==> src/rtl/nx_node_loader_pkg.sv <==
// Shared node message definitions (the NXConstants set). The node decoder
// imports the same package so encoder and decoder agree bit-for-bit.
//
// Message layout, MSB first:
//   [63:60] row  [59:56] column  [55:54] command  [53:0] payload
// Payloads (zero padded at the top):
//   load     : address[41:32], data[31:0]
//   loopback : select[23:16], mask[15:0]
//   control  : num_instr[31:16], num_output[15:0]
package nx_node_loader_pkg;

  localparam int ROW_WIDTH        = 4;
  localparam int COLUMN_WIDTH     = 4;
  localparam int MESSAGE_WIDTH    = 64;
  localparam int NODE_PARAM_WIDTH = 16;

  localparam int NODE_ADDR_WIDTH  = 10;
  localparam int NODE_DATA_WIDTH  = 32;
  localparam int LB_SEG_WIDTH     = 16;
  localparam int LB_SEL_WIDTH     = 8;

  typedef enum logic [1:0] {
    NODE_LOAD     = 2'd0,
    NODE_LOOPBACK = 2'd1,
    NODE_SIGNAL   = 2'd2,
    NODE_CONTROL  = 2'd3
  } node_command_t;

  typedef struct packed {
    logic [ROW_WIDTH-1:0]    row;
    logic [COLUMN_WIDTH-1:0] column;
    node_command_t           command;
  } node_header_t;

  localparam int HEADER_WIDTH  = $bits(node_header_t);
  localparam int PAYLOAD_WIDTH = MESSAGE_WIDTH - HEADER_WIDTH;

  typedef struct packed {
    logic [PAYLOAD_WIDTH-NODE_ADDR_WIDTH-NODE_DATA_WIDTH-1:0] pad;
    logic [NODE_ADDR_WIDTH-1:0]                               address;
    logic [NODE_DATA_WIDTH-1:0]                               data;
  } node_load_t;

  typedef struct packed {
    logic [PAYLOAD_WIDTH-LB_SEL_WIDTH-LB_SEG_WIDTH-1:0] pad;
    logic [LB_SEL_WIDTH-1:0]                           select;
    logic [LB_SEG_WIDTH-1:0]                           mask;
  } node_loopback_t;

  typedef struct packed {
    logic [PAYLOAD_WIDTH-2*NODE_PARAM_WIDTH-1:0] pad;
    logic [NODE_PARAM_WIDTH-1:0]                 num_instr;
    logic [NODE_PARAM_WIDTH-1:0]                 num_output;
  } node_control_t;

  typedef struct packed {
    node_header_t               header;
    logic [PAYLOAD_WIDTH-1:0]   payload;
  } node_message_t;

  function automatic node_message_t pack_message(
    input logic [ROW_WIDTH-1:0]    row,
    input logic [COLUMN_WIDTH-1:0] column,
    input node_command_t           command,
    input logic [PAYLOAD_WIDTH-1:0] payload
  );
    node_message_t m;
    m.header.row     = row;
    m.header.column  = column;
    m.header.command = command;
    m.payload        = payload;
    return m;
  endfunction

endpackage

==> src/rtl/nx_msg_out_reg.sv <==
// Single-entry valid/ready output register.
//   clk, rst    : clock, synchronous active-high reset
//   load_valid  : upstream has a message to store
//   load_data   : message to store
//   load_ready  : register can accept this cycle (empty or draining)
//   msg_data    : held message, stable while msg_valid && !msg_ready
//   msg_valid   : register holds a message
//   msg_ready   : downstream consumes the held message
// A drain and a load in the same cycle overwrite with no bubble.
module nx_msg_out_reg #(
  parameter int WIDTH = 64
) (
  input  logic             clk,
  input  logic             rst,
  input  logic             load_valid,
  input  logic [WIDTH-1:0] load_data,
  output logic             load_ready,
  output logic [WIDTH-1:0] msg_data,
  output logic             msg_valid,
  input  logic             msg_ready
);

  assign load_ready = !msg_valid || msg_ready;

  always_ff @(posedge clk) begin
    if (rst) begin
      msg_valid <= 1'b0;
      msg_data  <= '0;
    end else if (load_ready) begin
      msg_valid <= load_valid;
      if (load_valid) msg_data <= load_data;
    end
  end

endmodule

==> src/rtl/nx_node_loader.sv <==
// Host-side encoder that programs one mesh node: accepts a request plus a
// stream of instruction words and emits load, loopback and control messages,
// in that order, on a valid/ready message stream.
//   i_clk, i_rst          : clock, synchronous active-high reset
//   o_idle                : no request in progress and output register empty
//   i_req_*               : programming request (row, column, counts, mask)
//   i_instr_*/o_instr_ready : instruction word stream
//   o_msg_*/i_msg_ready   : encoded message stream
//   o_error               : one-cycle pulse when a request is rejected
// INPUTS must be a multiple of LB_SEG_W.
module nx_node_loader
  import nx_node_loader_pkg::*;
#(
  parameter int INPUTS     = 32,
  parameter int RAM_ADDR_W = 10,
  parameter int RAM_DATA_W = 32,
  parameter int LB_SEG_W   = 16
) (
  input  logic                        i_clk,
  input  logic                        i_rst,
  output logic                        o_idle,
  input  logic [ROW_WIDTH-1:0]        i_req_row,
  input  logic [COLUMN_WIDTH-1:0]     i_req_column,
  input  logic [NODE_PARAM_WIDTH-1:0] i_req_num_instr,
  input  logic [NODE_PARAM_WIDTH-1:0] i_req_num_output,
  input  logic [INPUTS-1:0]           i_req_loopback,
  input  logic                        i_req_valid,
  output logic                        o_req_ready,
  input  logic [RAM_DATA_W-1:0]       i_instr_data,
  input  logic                        i_instr_valid,
  output logic                        o_instr_ready,
  output logic [MESSAGE_WIDTH-1:0]    o_msg_data,
  output logic                        o_msg_valid,
  input  logic                        i_msg_ready,
  output logic                        o_error
);

  localparam int LB_SEGS   = INPUTS / LB_SEG_W;
  localparam int SEG_CNT_W = (LB_SEGS > 1) ? $clog2(LB_SEGS) : 1;
  localparam logic [NODE_PARAM_WIDTH-1:0] MAX_INSTR = NODE_PARAM_WIDTH'(2 ** RAM_ADDR_W);

  typedef enum logic [1:0] {S_IDLE, S_LOAD, S_LOOPBACK, S_CONTROL} state_t;

  state_t                      state, state_next;
  logic [ROW_WIDTH-1:0]        row_q;
  logic [COLUMN_WIDTH-1:0]     column_q;
  logic [NODE_PARAM_WIDTH-1:0] num_instr_q;
  logic [NODE_PARAM_WIDTH-1:0] num_output_q;
  logic [INPUTS-1:0]           lb_mask_q;
  logic [NODE_PARAM_WIDTH-1:0] addr_cnt;
  logic [SEG_CNT_W-1:0]        seg_cnt;
  logic                        error_q;

  logic                        req_accept, instr_accept, seg_load;
  logic                        oversize;
  logic                        load_valid, load_ready;
  logic [MESSAGE_WIDTH-1:0]    load_data;
  node_load_t                  ld;
  node_loopback_t              lb;
  node_control_t               ctl;

  assign oversize = i_req_num_instr > MAX_INSTR;
  assign o_idle   = (state == S_IDLE) && !o_msg_valid;
  assign o_error  = error_q;

  always_ff @(posedge i_clk) begin
    if (i_rst) begin
      state        <= S_IDLE;
      row_q        <= '0;
      column_q     <= '0;
      num_instr_q  <= '0;
      num_output_q <= '0;
      lb_mask_q    <= '0;
      addr_cnt     <= '0;
      seg_cnt      <= '0;
      error_q      <= 1'b0;
    end else begin
      state   <= state_next;
      error_q <= 1'b0;
      if (req_accept) begin
        row_q        <= i_req_row;
        column_q     <= i_req_column;
        num_instr_q  <= i_req_num_instr;
        num_output_q <= i_req_num_output;
        lb_mask_q    <= i_req_loopback;
        addr_cnt     <= '0;
        seg_cnt      <= '0;
        error_q      <= oversize;
      end
      if (instr_accept) addr_cnt <= addr_cnt + 1'b1;
      if (seg_load)     seg_cnt  <= seg_cnt + 1'b1;
    end
  end

  always_comb begin
    state_next    = state;
    o_req_ready   = 1'b0;
    o_instr_ready = 1'b0;
    req_accept    = 1'b0;
    instr_accept  = 1'b0;
    seg_load      = 1'b0;
    load_valid    = 1'b0;
    load_data     = '0;

    ld            = '0;
    ld.address    = NODE_ADDR_WIDTH'(addr_cnt);
    ld.data       = NODE_DATA_WIDTH'(i_instr_data);
    lb            = '0;
    lb.select     = LB_SEL_WIDTH'(seg_cnt);
    lb.mask       = LB_SEG_WIDTH'(lb_mask_q >> (LB_SEG_W * int'(seg_cnt)));
    ctl           = '0;
    ctl.num_instr  = num_instr_q;
    ctl.num_output = num_output_q;

    case (state)
      S_IDLE: begin
        o_req_ready = !o_msg_valid && !i_rst;
        if (i_req_valid && o_req_ready) begin
          req_accept = 1'b1;
          if (oversize)                   state_next = S_IDLE;
          else if (i_req_num_instr == '0) state_next = S_LOOPBACK;
          else                            state_next = S_LOAD;
        end
      end
      S_LOAD: begin
        o_instr_ready = load_ready && !i_rst;
        if (i_instr_valid && o_instr_ready) begin
          instr_accept = 1'b1;
          load_valid   = 1'b1;
          load_data    = pack_message(row_q, column_q, NODE_LOAD, ld);
          if (addr_cnt == num_instr_q - 1'b1) state_next = S_LOOPBACK;
        end
      end
      S_LOOPBACK: begin
        load_valid = 1'b1;
        load_data  = pack_message(row_q, column_q, NODE_LOOPBACK, lb);
        if (load_ready) begin
          seg_load = 1'b1;
          if (seg_cnt == SEG_CNT_W'(LB_SEGS - 1)) state_next = S_CONTROL;
        end
      end
      S_CONTROL: begin
        load_valid = 1'b1;
        load_data  = pack_message(row_q, column_q, NODE_CONTROL, ctl);
        if (load_ready) state_next = S_IDLE;
      end
      default: state_next = S_IDLE;
    endcase
  end

  nx_msg_out_reg #(.WIDTH(MESSAGE_WIDTH)) u_out_reg (
    .clk        (i_clk),
    .rst        (i_rst),
    .load_valid (load_valid),
    .load_data  (load_data),
    .load_ready (load_ready),
    .msg_data   (o_msg_data),
    .msg_valid  (o_msg_valid),
    .msg_ready  (i_msg_ready)
  );

endmodule
==> config.mk <==
export PLATFORM = asap7
export DESIGN_NAME = nx_node_loader
export DESIGN_NICKNAME = d
export VERILOG_FILES = /design/src/rtl/nx_node_loader_pkg.sv /design/src/rtl/nx_msg_out_reg.sv /design/src/rtl/nx_node_loader.sv
export SDC_FILE = /design/constraint.sdc
export NUM_CORES = 1
export LEC_CHECK = 0
export BUFFER_PORTS_ARGS = -buffer_cell BUFx3_ASAP7_75t_R
export CORE_MARGIN = 0.5
export CORE_UTILIZATION = 35
export CORNER = TC
export DETAILED_ROUTE_END_ITERATION = 7
export PLACE_DENSITY = 0.57
export SLEW_MARGIN = 30
export SYNTH_ARGS = -nofsm -noshare
export SYNTH_HDL_FRONTEND = slang
export SYNTH_SLANG_ARGS = --single-unit
==> constraint.sdc <==
# times in ps, capacitances in fF
create_clock -name i_clk -period 778 [get_ports i_clk]
set_input_delay 155.6 -clock i_clk [delete_from_list [all_inputs] [get_ports i_clk]]
set_output_delay 155.6 -clock i_clk [all_outputs]
set_load 2 [all_outputs]
**Yosys cells after proc, flatten, opt, wreduce, memory -nomap -nowiden**

Cells that the tools add are included.

- Flip-flop bits (word level): 157
- Input bits: 109
- Output and inout port bits: 69

- Bitwise operators: 1
- Reductions and logical operators: 16
- Magnitude comparators: 1
- Multiplexer cells: 24
- $add $sub $neg: 3
- Equal/unequal tests: 10
- Shifts and indexed selects: 1

Operators with widths:

| cell | number |
|---|---|
| $pmux W64 S3 | 1 |
| $mux W64 | 1 |
| $mux W16 | 2 |
| $shr A32 B5 Y16 | 1 |
| $add A16 B1 Y16 const B | 1 |
| $eq A16 B16 Y1 | 1 |
| $gt A16 B11 Y1 const B | 1 |
| $logic_not A16 Y1 | 1 |
| $mux W2 | 8 |
| $sub A16 B1 Y16 const B | 1 |
| $mux W1 | 10 |
| $ne A2 B2 Y1 const B | 5 |
| $pmux W2 S4 | 1 |
| $reduce_and A6 Y1 | 1 |
| $logic_and A1 B1 Y1 | 5 |
| $eq A2 B2 Y1 const B | 2 |
| $reduce_bool A2 Y1 | 2 |
| $reduce_or A2 Y1 | 2 |
| $eq A2 B1 Y1 const B | 1 |
| $logic_not A1 Y1 | 2 |
| $logic_not A2 Y1 | 1 |
| $ne A2 B1 Y1 const B | 1 |
| $pmux W1 S2 | 1 |
| $reduce_and A2 Y1 | 1 |
| 3 further kinds | 3 |

**Depth between registers and ports, before layout**

Gate-level depths: netlist of run 1.

- Depth after elaboration: 7
- Mapped depth: 9
- Mapped depth without buffers: 6

**Cells and area by module**

Synthesis of run 1 repeated with hierarchy kept, for this count alone.

- Cells, all modules: 876
- Area total of the unflattened synthesis: 112.762 um^2

Modules (own cells, without submodules):

| module | instances | area each (um^2) | cells each | sequential area each (um^2) |
|---|---|---|---|---|
| nx_node_loader | 1 | 75.262 | 592 | 26.827 |
| nx_msg_out_reg | 1 | 37.500 | 284 | 18.954 |

**Worst setup path before layout of run 1**

No wires, ideal clock.

- Path type: input-to-output
- Start point: input port i_rst
- End point: output port o_req_ready
- Buffers on the path: 3
- Required time: 622.4 ps
- Data arrival time: 305.9 ps
- Path slack: 316.5 ps
- Stages: 5
- Cell sequence: BUFx2 INVx1 BUFx2 BUFx2 AND2x2

- Word-level cells in the longest chain between the ends: 3

RTL lines:

| what | line | text |
|---|---|---|
| start: declaration | nx_node_loader.sv:20 | `input logic i_rst,` |
| $logic_not A1 Y1 | nx_node_loader.sv:117 | `o_req_ready = !o_msg_valid && !i_rst;` |
| $logic_and A1 B1 Y1 | nx_node_loader.sv:117 |  |
| $mux W1 | nx_node_loader.sv:115 | `case (state)` |
| end: declaration | nx_node_loader.sv:28 | `output logic o_req_ready,` |

No other way between the ends.

**Worst setup path after layout of run 1**

Ends and elaborated chain as after synthesis.

==> results of run 1 <==
==> cells by family after synthesis <==
| kind of cell | Yosys count |
|---|---|
| xor+xnor | 18 |
| buf+inv | 181 |
| compound gates | 242 |
| other cells | 1 |
| flops | 145 |
| simple gates | 214 |
==> flip-flops by register name, indices dropped and copies added, names as in the netlist <==
register / cells
u_out_reg.msg_data: 52
lb_mask_q: 32
addr_cnt: 16
num_instr_q: 16
num_output_q: 16
column_q: 4
row_q: 4
state: 2
o_error: 1
seg_cnt: 1
u_out_reg.msg_valid: 1
==> path summary, 6_finish.rpt <==
check,slack [ps],start,endpoint,cells past startpoint
worst max-delay path,233,i_rst,o_req_ready,5
worst min-delay path,68,u_out_reg.msg_data[34],u_out_reg.msg_data[34],3
worst max register to register,282,state[1],u_out_reg.msg_data[30],6
worst min register to register,68,u_out_reg.msg_data[34],u_out_reg.msg_data[34],3
==> metrics by stage <==
step                cells  worst slack, ps  hold slack (ps)
floorplan             812              316             67.8
global placement     1028              253             67.6
detailed placement   1030              257             67.9
CTS                  1061              253             68.3
global route         1061              234             71.0
finish               1061              233             67.8
==> power by group through the flow <==
stage,sequential [mW],combinational (mW),clock [mW]
floorplan,0.243,0.0451,0
global placement,0.245,0.0598,0
detailed placement,0.245,0.0598,0
CTS,0.238,0.0600,0.227
global route,0.238,0.0628,0.234
finish,0.238,0.0599,0.224
==> worst register-to-register path: cells and delay by family (launching register included) <==
family / cells / stage delay, ps
and+or+nand+nor: 1 / 106
AOI/OAI and AO/OA: 3 / 150
buffers and inverters: 2 / 144
DFF: 1 / 88
==> placed cells by master, fill, tap and decap left out, types with 14 or more instances in the layout <==
master / instances
NAND2x1_ASAP7_75t_R: 78
BUFx3_ASAP7_75t_R: 168
AO221x1_ASAP7_75t_R: 33
AND3x1_ASAP7_75t_R: 23
NOR2x1_ASAP7_75t_R: 22
OA211x2_ASAP7_75t_R: 131
OA21x2_ASAP7_75t_R: 14
DFFHQNx1_ASAP7_75t_R: 145
OR2x2_ASAP7_75t_R: 32
INVx1_ASAP7_75t_R: 100
AOI21x1_ASAP7_75t_R: 26
AO21x1_ASAP7_75t_R: 14
OR3x1_ASAP7_75t_R: 17
BUFx10_ASAP7_75t_R: 19
==> Yosys cell counts (15+ instances only) <==
cell type             instances
OR3x1_ASAP7_75t_R            17
OA211x2_ASAP7_75t_R         131
NOR2x1_ASAP7_75t_R           22
DFFHQNx1_ASAP7_75t_R        145
AO221x1_ASAP7_75t_R          33
AO21x1_ASAP7_75t_R           15
AOI21x1_ASAP7_75t_R          26
BUFx2_ASAP7_75t_R            79
OR2x2_ASAP7_75t_R            32
INVx1_ASAP7_75t_R           101
AND3x1_ASAP7_75t_R           23
NAND2x1_ASAP7_75t_R          78
==> cell type report <==
type                       instances  area [sq um]
timing repair buffer             172          15.4
tap                              126          3.67
clock inverter                     9         0.816
fill                            1479           170
tie                               12         0.525
sequential                       145          42.3
clock buffer                      22          4.64
multi-input combinational        474          51.7
inverter                         101          4.43
==> routing by layer <==
layer / part of all wire (%) / GRT usage (%) / vias up
M1: - / - / 3030
M2: 46 / 22.6 / 4150
M3: 43 / 14.6 / 417
M4: 7.4 / 3.06 / 104
M5: 3.8 / 2.76 / 0
M6: 0 / 0 / 0
M7: 0 / 0 / -
==> flow_summary.json, run 1 <==
{
  "status": "finished, final reports clean",
  "combPwrFrac_pct": 11.5,
  "die-area_sq_um": 334,
  "p_seq_share_pct": 45.6,
  "bufs_on_longest_clock_path": 2,
  "total_overflow_reported_by_the_global_router": 0,
  "wl_m3_mm": 1.03,
  "critPathMaxFanout": 126,
  "worstPathCellList": "BUFx3 -> INVx2 -> BUFx6f -> AND2x2 -> BUFx3",
  "cp.required_ps": 622,
  "hp-class": "register to register",
  "fin_crit_sh_pct": 70.1,
  "highest_clock_rate_mhz": 1830,
  "final.min_clock_period_ps": 545,
  "worst_skew_late_latency_ps": 85,
  "cts.sinks": 145,
  "netlist_top_cells_area": "DFFHQNx1_ASAP7_75t_R, OA211x2_ASAP7_75t_R, NAND2x1_ASAP7_75t_R",
  "cts.hold.buffers_added": 0,
  "worst_clock_skew_ps": 5.63,
  "cts_setup_buffers": 0,
  "p_switching_uw": 127,
  "highest_ir_drop_seen_on_vdd_v": 0.00157,
  "drt-vias-per-instance": 7.26,
  "final-hold-violation-count": 0,
  "syn_inst": 801,
  "finalSetupTns_ps": 0,
  "synth_warnings": 1,
  "synth_top_cell_area_share_pct": 40.5,
  "yosys.area_share.adder_pct": 0,
  "cpMostUsedCell": "BUFx3_ASAP7_75t_R",
  "final_layout_size_suffix_gt1_share_pct": 43.9,
  "cts_buffers": 17,
  "antenna-diode-count": 0,
  "first_global_vias": 6887,
  "wl_m2_mm": 1.12,
  "antenna_left": 0,
  "wl_mm": 2.42,
  "global_route.usage.total_pct": 8.71,
  "path_class": "input port to primary output",
  "die_x_microns": 18.3,
  "die_boundary_height_microns": 18.3,
  "synth-simple-area-share_pct": 18.9,
  "critical_path.top_delay_family": "buffers and inverters",
  "dpl-instance-area_sq_um": 118,
  "layout-area-overhead-vs-synth_pct": 18.3,
  "synth_seq_area_share_pct": 40.5,
  "num_vias": 7701,
  "rsz_0062_raised_after_global_routing": "no",
  "power.density_nw_per_um2": 4230,
  "cts.root.buffer_cell": "BUFx4_ASAP7_75t_R",
  "final_net_count": 1032,
  "arrival_time_of_the_worst_setup_path_ps": 390,
  "critical_path_endpoint_category": "primary output",
  "cts_tree": "done",
  "wl_m4_microns": 180,
  "cellInternalPower_uw": 395,
  "largest_family_of_logic_cells_by_synthesized_area": "compound AO/OA/AOI/OAI gates",
  "finalCoreUtilization_pct": 42.1,
  "std_cell_rows": 63,
  "worst_slew_margin_rel_pct": 45.4,
  "remaining_drc_errors": 0,
  "max-cap-violations": 0,
  "grt_start_max_net_pins": 127,
  "cts_resized": 0,
  "coreArea_sq_um": 293,
  "rd_place_congestion": 0.587,
  "synth.cell_area_sq_um": 104,
  "totalPowerFinal_uw": 522,
  "place.detailed.hpwl_mm": 1.70,
  "critPathLaunchType": "input port",
  "power.leakage_nw": 119,
  "ctsHtreeMaxLevel": 4,
  "p_sw_share_pct": 24.3,
  "worst_path_largest_cell_delay_ps": 52,
  "port-buffer-count": 165,
  "flip_flop_and_latch_count_after_synthesis": 145,
  "critical-path-slowest-cell": "AND2x2_ASAP7_75t_R",
  "drt_iter0_markers": 287,
  "worst_pin_slew_ps": 175,
  "setup_viol_count_final": 0,
  "synth-compound-area-share_pct": 27.9,
  "initial_core_utilization_pct": 35.6,
  "synthXorXnorAreaFrac_pct": 2.77,
  "grt_first_pass_wirelength_mm": 3.68,
  "clkSlewWorstSetupHoldPaths_ps": 16,
  "route.detailed.wl_per_inst_microns": 2.28,
  "io_pins": 178,
  "pwr-share-clk_pct": 43.0,
  "synthDominantAreaCellType": "DFFHQNx1_ASAP7_75t_R",
  "finalMaxSlewViolations": 0,
  "final_design_area_no_fill_sq_um": 123,
  "flip_flop_cell_with_the_highest_count_after_synthesis": "DFFHQNx1_ASAP7_75t_R",
  "synth.lib_cells_used.distinct": 31,
  "syn_area_per_cell_sq_um": 0.130,
  "total_buffers_and_inverters_traversed_by_the_critical_path": 4,
  "ys_async_sr_fraction_pct": 0,
  "detail_route.first_pass.iterations": 4
}
No activity file was read; power rests on OpenSTA's default activity.
==> run 2: changes to the inputs <==
--- a/config.mk
+++ b/config.mk
@@ -5,6 +5,7 @@
 export SDC_FILE = /design/constraint.sdc
 export NUM_CORES = 1
 export LEC_CHECK = 0
+export ABC_AREA = 1
 export BUFFER_PORTS_ARGS = -buffer_cell BUFx3_ASAP7_75t_R
 export CORE_MARGIN = 0.5
 export CORE_UTILIZATION = 35
==> constraint.sdc (replaced) <==
# times in ps, capacitances in fF
create_clock -name i_clk -period 520 [get_ports i_clk]
set_input_delay 104 -clock i_clk [delete_from_list [all_inputs] [get_ports i_clk]]
set_output_delay 104 -clock i_clk [all_outputs]
set_load 2 [all_outputs]
==> flow_summary.json, run 2 <==
{
  "ctsHtreeMaxLevel": 4,
  "worst_pin_slew_ps": 188,
  "synth.most_common_cell": "OA21x2_ASAP7_75t_R",
  "p_seq_share_pct": 35.3,
  "ff2ff_path_depth": 8,
  "final-hold-violation-count": 0,
  "syn_inst": 853,
  "antenna-diode-count": 0,
  "place.detailed.hpwl_mm": 1.69,
  "critPathMaxFanout": 41,
  "p_sw_share_pct": 33.2,
  "highest_ir_drop_seen_on_vdd_v": 0.00303,
  "synth_warnings": 1,
  "synthDominantAreaCellType": "DFFHQNx1_ASAP7_75t_R",
  "synth_seq_area_share_pct": 39.7,
  "route.detailed.wl_per_inst_microns": 2.20,
  "holdWs_ps": 33.9,
  "cts_buffers": 17,
  "grt_first_pass_wirelength_mm": 3.79,
  "cellInternalPower_uw": 968,
  "synth-compound-area-share_pct": 34.2,
  "final.min_clock_period_ps": 419,
  "totalPowerFinal_mw": 1.45,
  "die_x_microns": 18.4,
  "status": "finished, final reports clean",
  "critical_path.startpoint": "state[1]",
  "antenna_left": 0,
  "hold_depth": 2,
  "yosys.area_share.adder_pct": 0,
  "clkSlewWorstSetupHoldPaths_ps": 19,
  "flip_flop_and_latch_count_after_synthesis": 145,
  "cts_resized": 0,
  "top_metal_layer_carrying_routed_signals": "M5",
  "coreArea_sq_um": 300,
  "initial_core_utilization_pct": 35.4,
  "die-area_sq_um": 340,
  "power.density_nw_per_um2": 11300,
  "critPathLaunchType": "register",
  "wl_mm": 2.48,
  "final_layout_size_suffix_gt1_share_pct": 48.1,
  "synth.lib_cells_used.distinct": 33,
  "r2r_start": "state[1]",
  "std_cell_rows": 64,
  "highest_clock_rate_mhz": 2390,
  "dpl-instance-area_sq_um": 121,
  "port-buffer-count": 165,
  "critical_r2r_capture": "u_out_reg.msg_data[24]",
  "ys_async_sr_fraction_pct": 0,
  "wl_m3_mm": 1.18,
  "drt_iter0_markers": 205,
  "max-cap-violations": 0,
  "detail_route.first_pass.iterations": 3,
  "final_design_area_no_fill_sq_um": 128,
  "synthXorXnorAreaFrac_pct": 2.26,
  "layout.cells.most_common": "OA21x2_ASAP7_75t_R",
  "p_switching_uw": 480,
  "fin_crit_sh_pct": 80.5,
  "cts.hold.buffers_added": 0,
  "wl_m4_microns": 173,
  "setup_viol_count_final": 0,
  "critical_path_endpoint_category": "register",
  "flip_flop_cell_with_the_highest_count_after_synthesis": "DFFHQNx1_ASAP7_75t_R",
  "path_class": "register to register",
  "cp.required_ps": 591,
  "holdCritStartpoint": "i_req_num_output[8]",
  "worst_skew_late_latency_ps": 88,
  "hp-class": "input port to register",
  "combPwrFrac_pct": 39.6,
  "pwr-share-clk_pct": 25.1,
  "regMostFlops": "u_out_reg.msg_data",
  "largest_family_of_logic_cells_by_synthesized_area": "compound AO/OA/AOI/OAI gates",
  "worst_clock_skew_ps": 10.1,
  "finalSetupTns_ps": 0,
  "drt-vias-per-instance": 6.99,
  "arrival_time_of_the_worst_setup_path_ps": 490,
  "global_route.usage.total_pct": 8.82,
  "netlist_top_cells_area": "DFFHQNx1_ASAP7_75t_R, OA21x2_ASAP7_75t_R, INVx1_ASAP7_75t_R",
  "layout-area-overhead-vs-synth_pct": 19.8,
  "io_pins": 178,
  "final_net_count": 1097,
  "holdPathEnd": "num_output_q[8]",
  "cts.root.buffer_cell": "BUFx4_ASAP7_75t_R",
  "power.leakage_nw": 127,
  "largest_reg_flops": 52,
  "worst_slew_margin_rel_pct": 41.2,
  "remaining_drc_errors": 0,
  "finalMaxSlewViolations": 0,
  "cts_setup_buffers": 0,
  "synth.cell_area_sq_um": 107,
  "total_overflow_reported_by_the_global_router": 0,
  "top_regs": "u_out_reg.msg_data x52, lb_mask_q x32",
  "wl_m2_mm": 1.06,
  "grt_start_max_net_pins": 132,
  "synth-simple-area-share_pct": 12.3,
  "rd_place_congestion": 0.553,
  "first_global_vias": 7505,
  "die_boundary_height_microns": 18.4,
  "syn_area_per_cell_sq_um": 0.125,
  "most-common-layout-cells": "OA21x2_ASAP7_75t_R, BUFx3_ASAP7_75t_R, INVx1_ASAP7_75t_R, DFFHQNx1_ASAP7_75t_R, AO32x1_ASAP7_75t_R",
  "cts_tree": "done",
  "bufs_on_longest_clock_path": 2,
  "cts.sinks": 145,
  "synth_common_cells": "OA21x2_ASAP7_75t_R, INVx1_ASAP7_75t_R, DFFHQNx1_ASAP7_75t_R",
  "ff2ff_setup_slack_ps": 101,
  "num_vias": 7889,
  "rsz_0062_raised_after_global_routing": "no",
  "synth_top_cell_area_share_pct": 39.7
}
## run 2: cell count changes in the layout (fill, tap and decap cells not counted), sizes merged, moves of 10 or more
| cell | previous run | this run |
|---|---|---|
| AND2 | 8 | 26 |
| AND3 | 23 | 12 |
| INV | 110 | 166 |
| NAND2 | 78 | 38 |
| AO32 | 0 | 45 |
| OAI21 | 8 | 20 |
| OA211 | 131 | 14 |
| OR3 | 18 | 1 |
| OR2 | 32 | 1 |
| AO221 | 33 | 17 |
| AOI22 | 10 | 0 |
| OA21 | 14 | 200 |
## run 2: logic make-up (layout without fill, tap and decap cells)
family          Yosys count  in the layout
compound gates          337            337
xor+xnor                 15             15
buf+inv                 227            364
flops                   145            145
other cells               1             12
simple gates            128            128
## run 2: power groups by stage
stage,registers (mW),clock network [mW],logic (mW)
final,0.511,0.364,0.573
after global routing,0.515,0.377,0.602
after CTS,0.512,0.368,0.576
after detailed placement,0.524,0,0.573
after global placement,0.524,0,0.573
after floorplan,0.514,0,0.473
## run 2: per-layer routing
metal | up-vias | GRT usage [%]
M1 | 3116 | -
M2 | 4306 | 21.0
M3 | 381 | 17.3
M4 | 86 | 2.89
M5 | 0 | 1.82
M6 | 0 | 0
M7 | - | 0
## run 2: worst max-delay path: stages, from the launching register on
cell	delay [ps]
DFFHQNx1_ASAP7_75t_R	75
INVx2_ASAP7_75t_R	27
NOR2x1_ASAP7_75t_R	26
AND3x1_ASAP7_75t_R	58
INVx2_ASAP7_75t_R	27
AO21x2_ASAP7_75t_R	34
INVx2_ASAP7_75t_R	58
OA21x2_ASAP7_75t_R	50
OA21x2_ASAP7_75t_R	22
## run 2: layout make-up
type,instances,area (sq um)
Clock buffer,23,5.03
Clock inverter,9,1.37
Fill cell,1542,173
Inverter,159,7.07
Multi-Input combinational cell,480,51.9
Sequential cell,145,42.3
Tap cell,128,3.73
Tie cell,12,0.525
Timing Repair Buffer,173,15.7
## run 2: how the worst max path moves through the flow
stage	end	depth (start not counted)
final	u_out_reg.msg_data[24]	8
after global routing	u_out_reg.msg_data[20]	8
after CTS	o_instr_ready	4
after detailed placement	u_out_reg.msg_data[24]	10
after global placement	u_out_reg.msg_data[20]	10
after floorplan	u_out_reg.msg_data[29]	11
## run 2: stage by stage
step | utilization [%] | instances | setup slack, ps
after global routing | 42.5 | 1129 | 82.5
after detailed placement | 40.1 | 1094 | 44.8
after floorplan | - | 864 | 176
after CTS | 42.2 | 1126 | 107
after global placement | 40.1 | 1094 | 51.0
final | 42.5 | 1129 | 101
==> run 3: changes to the inputs <==
==> constraint.sdc (replaced) <==
# times in ps, capacitances in fF
create_clock -name i_clk -period 410 [get_ports i_clk]
set_input_delay 82 -clock i_clk [delete_from_list [all_inputs] [get_ports i_clk]]
set_output_delay 82 -clock i_clk [all_outputs]
set_load 2 [all_outputs]
==> flow_summary.json, run 3 (synthesis gave the netlist of run 2 again) <==
{
  "std_cell_rows": 64,
  "hp-class": "input port to register",
  "top_regs": "u_out_reg.msg_data x52, lb_mask_q x32",
  "final_layout_size_suffix_gt1_share_pct": 48.5,
  "worst_slew_margin_rel_pct": 59.4,
  "finalMaxSlewViolations": 0,
  "most-common-layout-cells": "OA21x2_ASAP7_75t_R, BUFx3_ASAP7_75t_R, INVx1_ASAP7_75t_R, DFFHQNx1_ASAP7_75t_R, AO32x1_ASAP7_75t_R",
  "ff2ff_setup_slack_ps": 67,
  "layout.cells.most_common": "OA21x2_ASAP7_75t_R",
  "pwr-share-clk_pct": 24.1,
  "fin_crit_sh_pct": 94.7,
  "cellInternalPower_mw": 1.22,
  "cts_resized": 0,
  "n_fill_cell": 1548,
  "worst_skew_late_latency_ps": 86,
  "cts_setup_buffers": 0,
  "largest_reg_flops": 52,
  "wl_mm": 2.50,
  "cts_buffers": 17,
  "final.min_clock_period_ps": 388,
  "ctsHtreeMaxLevel": 4,
  "remaining_drc_errors": 0,
  "die_x_microns": 18.4,
  "totalPowerFinal_mw": 1.83,
  "critical_r2r_capture": "addr_cnt[3]",
  "first_global_vias": 7394,
  "cts.hold.buffers_added": 0,
  "regMostFlops": "u_out_reg.msg_data",
  "final_net_count": 1106,
  "p_sw_share_pct": 33.4,
  "num_vias": 7921,
  "route.detailed.wl_per_inst_microns": 2.20,
  "holdPathEnd": "num_output_q[12]",
  "io_pins": 178,
  "seqCellArea_sq_um": 42.3,
  "top_metal_layer_carrying_routed_signals": "M5",
  "path_class": "register to primary output",
  "arrival_time_of_the_worst_setup_path_ps": 306,
  "wl_m4_microns": 210,
  "clkSlewWorstSetupHoldPaths_ps": 19,
  "global_route.usage.total_pct": 9.01,
  "die_boundary_height_microns": 18.4,
  "die-area_sq_um": 340,
  "cp.required_ps": 328,
  "holdCritStartpoint": "i_req_num_output[12]",
  "ff2ff_path_depth": 7,
  "grt_start_max_net_pins": 133,
  "place.detailed.hpwl_mm": 1.72,
  "power.leakage_nw": 128,
  "coreArea_sq_um": 300,
  "p_switching_uw": 612,
  "cts_tree": "done",
  "cts.root.buffer_cell": "BUFx4_ASAP7_75t_R",
  "initial_core_utilization_pct": 35.4,
  "rd_place_congestion": 0.560,
  "drt_iter0_markers": 200,
  "bufs_on_longest_clock_path": 2,
  "status": "finished, final reports clean",
  "wl_m2_mm": 1.04,
  "port-buffer-count": 165,
  "combPwrFrac_pct": 40.8,
  "critPathMaxFanout": 25,
  "cts.sinks": 145,
  "rsz_0062_raised_after_global_routing": "no",
  "worst_clock_skew_ps": 5.20,
  "p_seq_share_pct": 35.1,
  "final-hold-violation-count": 0,
  "highest_ir_drop_seen_on_vdd_v": 0.00335,
  "multiInputGateArea_sq_um": 51.9,
  "power.density_nw_per_um2": 14300,
  "critPathLaunchType": "register",
  "worst_pin_slew_ps": 130,
  "hold_depth": 2,
  "setup_viol_count_final": 0,
  "layout-area-overhead-vs-synth_pct": 20.4,
  "max-cap-violations": 0,
  "antenna-diode-count": 0,
  "wl_m3_mm": 1.18,
  "drt-vias-per-instance": 6.96,
  "antenna_left": 0,
  "total_overflow_reported_by_the_global_router": 0,
  "critical_path_endpoint_category": "primary output",
  "finalSetupTns_ps": 0,
  "detail_route.first_pass.iterations": 3,
  "r2r_start": "state[1]",
  "grt_first_pass_wirelength_mm": 3.83,
  "highest_clock_rate_mhz": 2580
}
-- run 3: worst max-delay path by stage --
stage / cells past startpoint / end / slack [ps] / from
after floorplan: 11 / u_out_reg.msg_data[29] / 88 / i_rst
after global placement: 11 / u_out_reg.msg_data[17] / 56 / i_rst
after detailed placement: 11 / u_out_reg.msg_data[24] / 50 / i_rst
after CTS: 4 / o_instr_ready / 20 / state[1]
after global routing: 4 / o_instr_ready / 9 / state[1]
final: 4 / o_instr_ready / 22 / state[1]
-- run 3: final cells by class --
type                            count  area share [%]
Timing Repair Buffer              182            12.9
Tie cell                           12           0.409
Sequential cell                   145            33.0
Clock buffer                       22            3.65
Tap cell                          128            2.91
Clock inverter                     10            1.13
Multi-Input combinational cell    480            40.5
Inverter                          159            5.52
-- run 3: routing by layer --
layer | GRT usage (%) | up-vias
M7 | 0 | -
M6 | 0 | 0
M5 | 2.50 | 0
M4 | 2.96 | 102
M3 | 17.3 | 445
M2 | 21.3 | 4240
M1 | - | 3134
-- run 3: worst max-delay path, cell delays in order, from the launching register on --
cell,delay (ps)
DFFHQNx1_ASAP7_75t_R,74
INVx2_ASAP7_75t_R,28
NOR2x1_ASAP7_75t_R,23
AND2x2_ASAP7_75t_R,56
BUFx3_ASAP7_75t_R,35
-- run 3: per-stage QoR --
step	std cells	utilization, %	hold WS (ps)	instance area (sq um)	setup WS (ps)
global placement	1105	40.5	54.5	122	55.7
floorplan	864	-	53.5	107	88.4
finish	1138	42.7	16.3	128	21.7
detailed placement	1105	40.5	54.5	122	50.4
global route	1138	42.7	10.6	128	8.99
CTS	1137	42.5	13.9	128	19.6
-- run 3: power groups by stage --
stage                     sequential [mW]  clock (mW)  combinational (mW)
after floorplan                     0.652           0               0.599
after global placement              0.660           0               0.749
after detailed placement            0.659           0               0.750
after CTS                           0.644       0.448               0.753
after global routing                0.647       0.461               0.787
final                               0.643       0.442               0.748
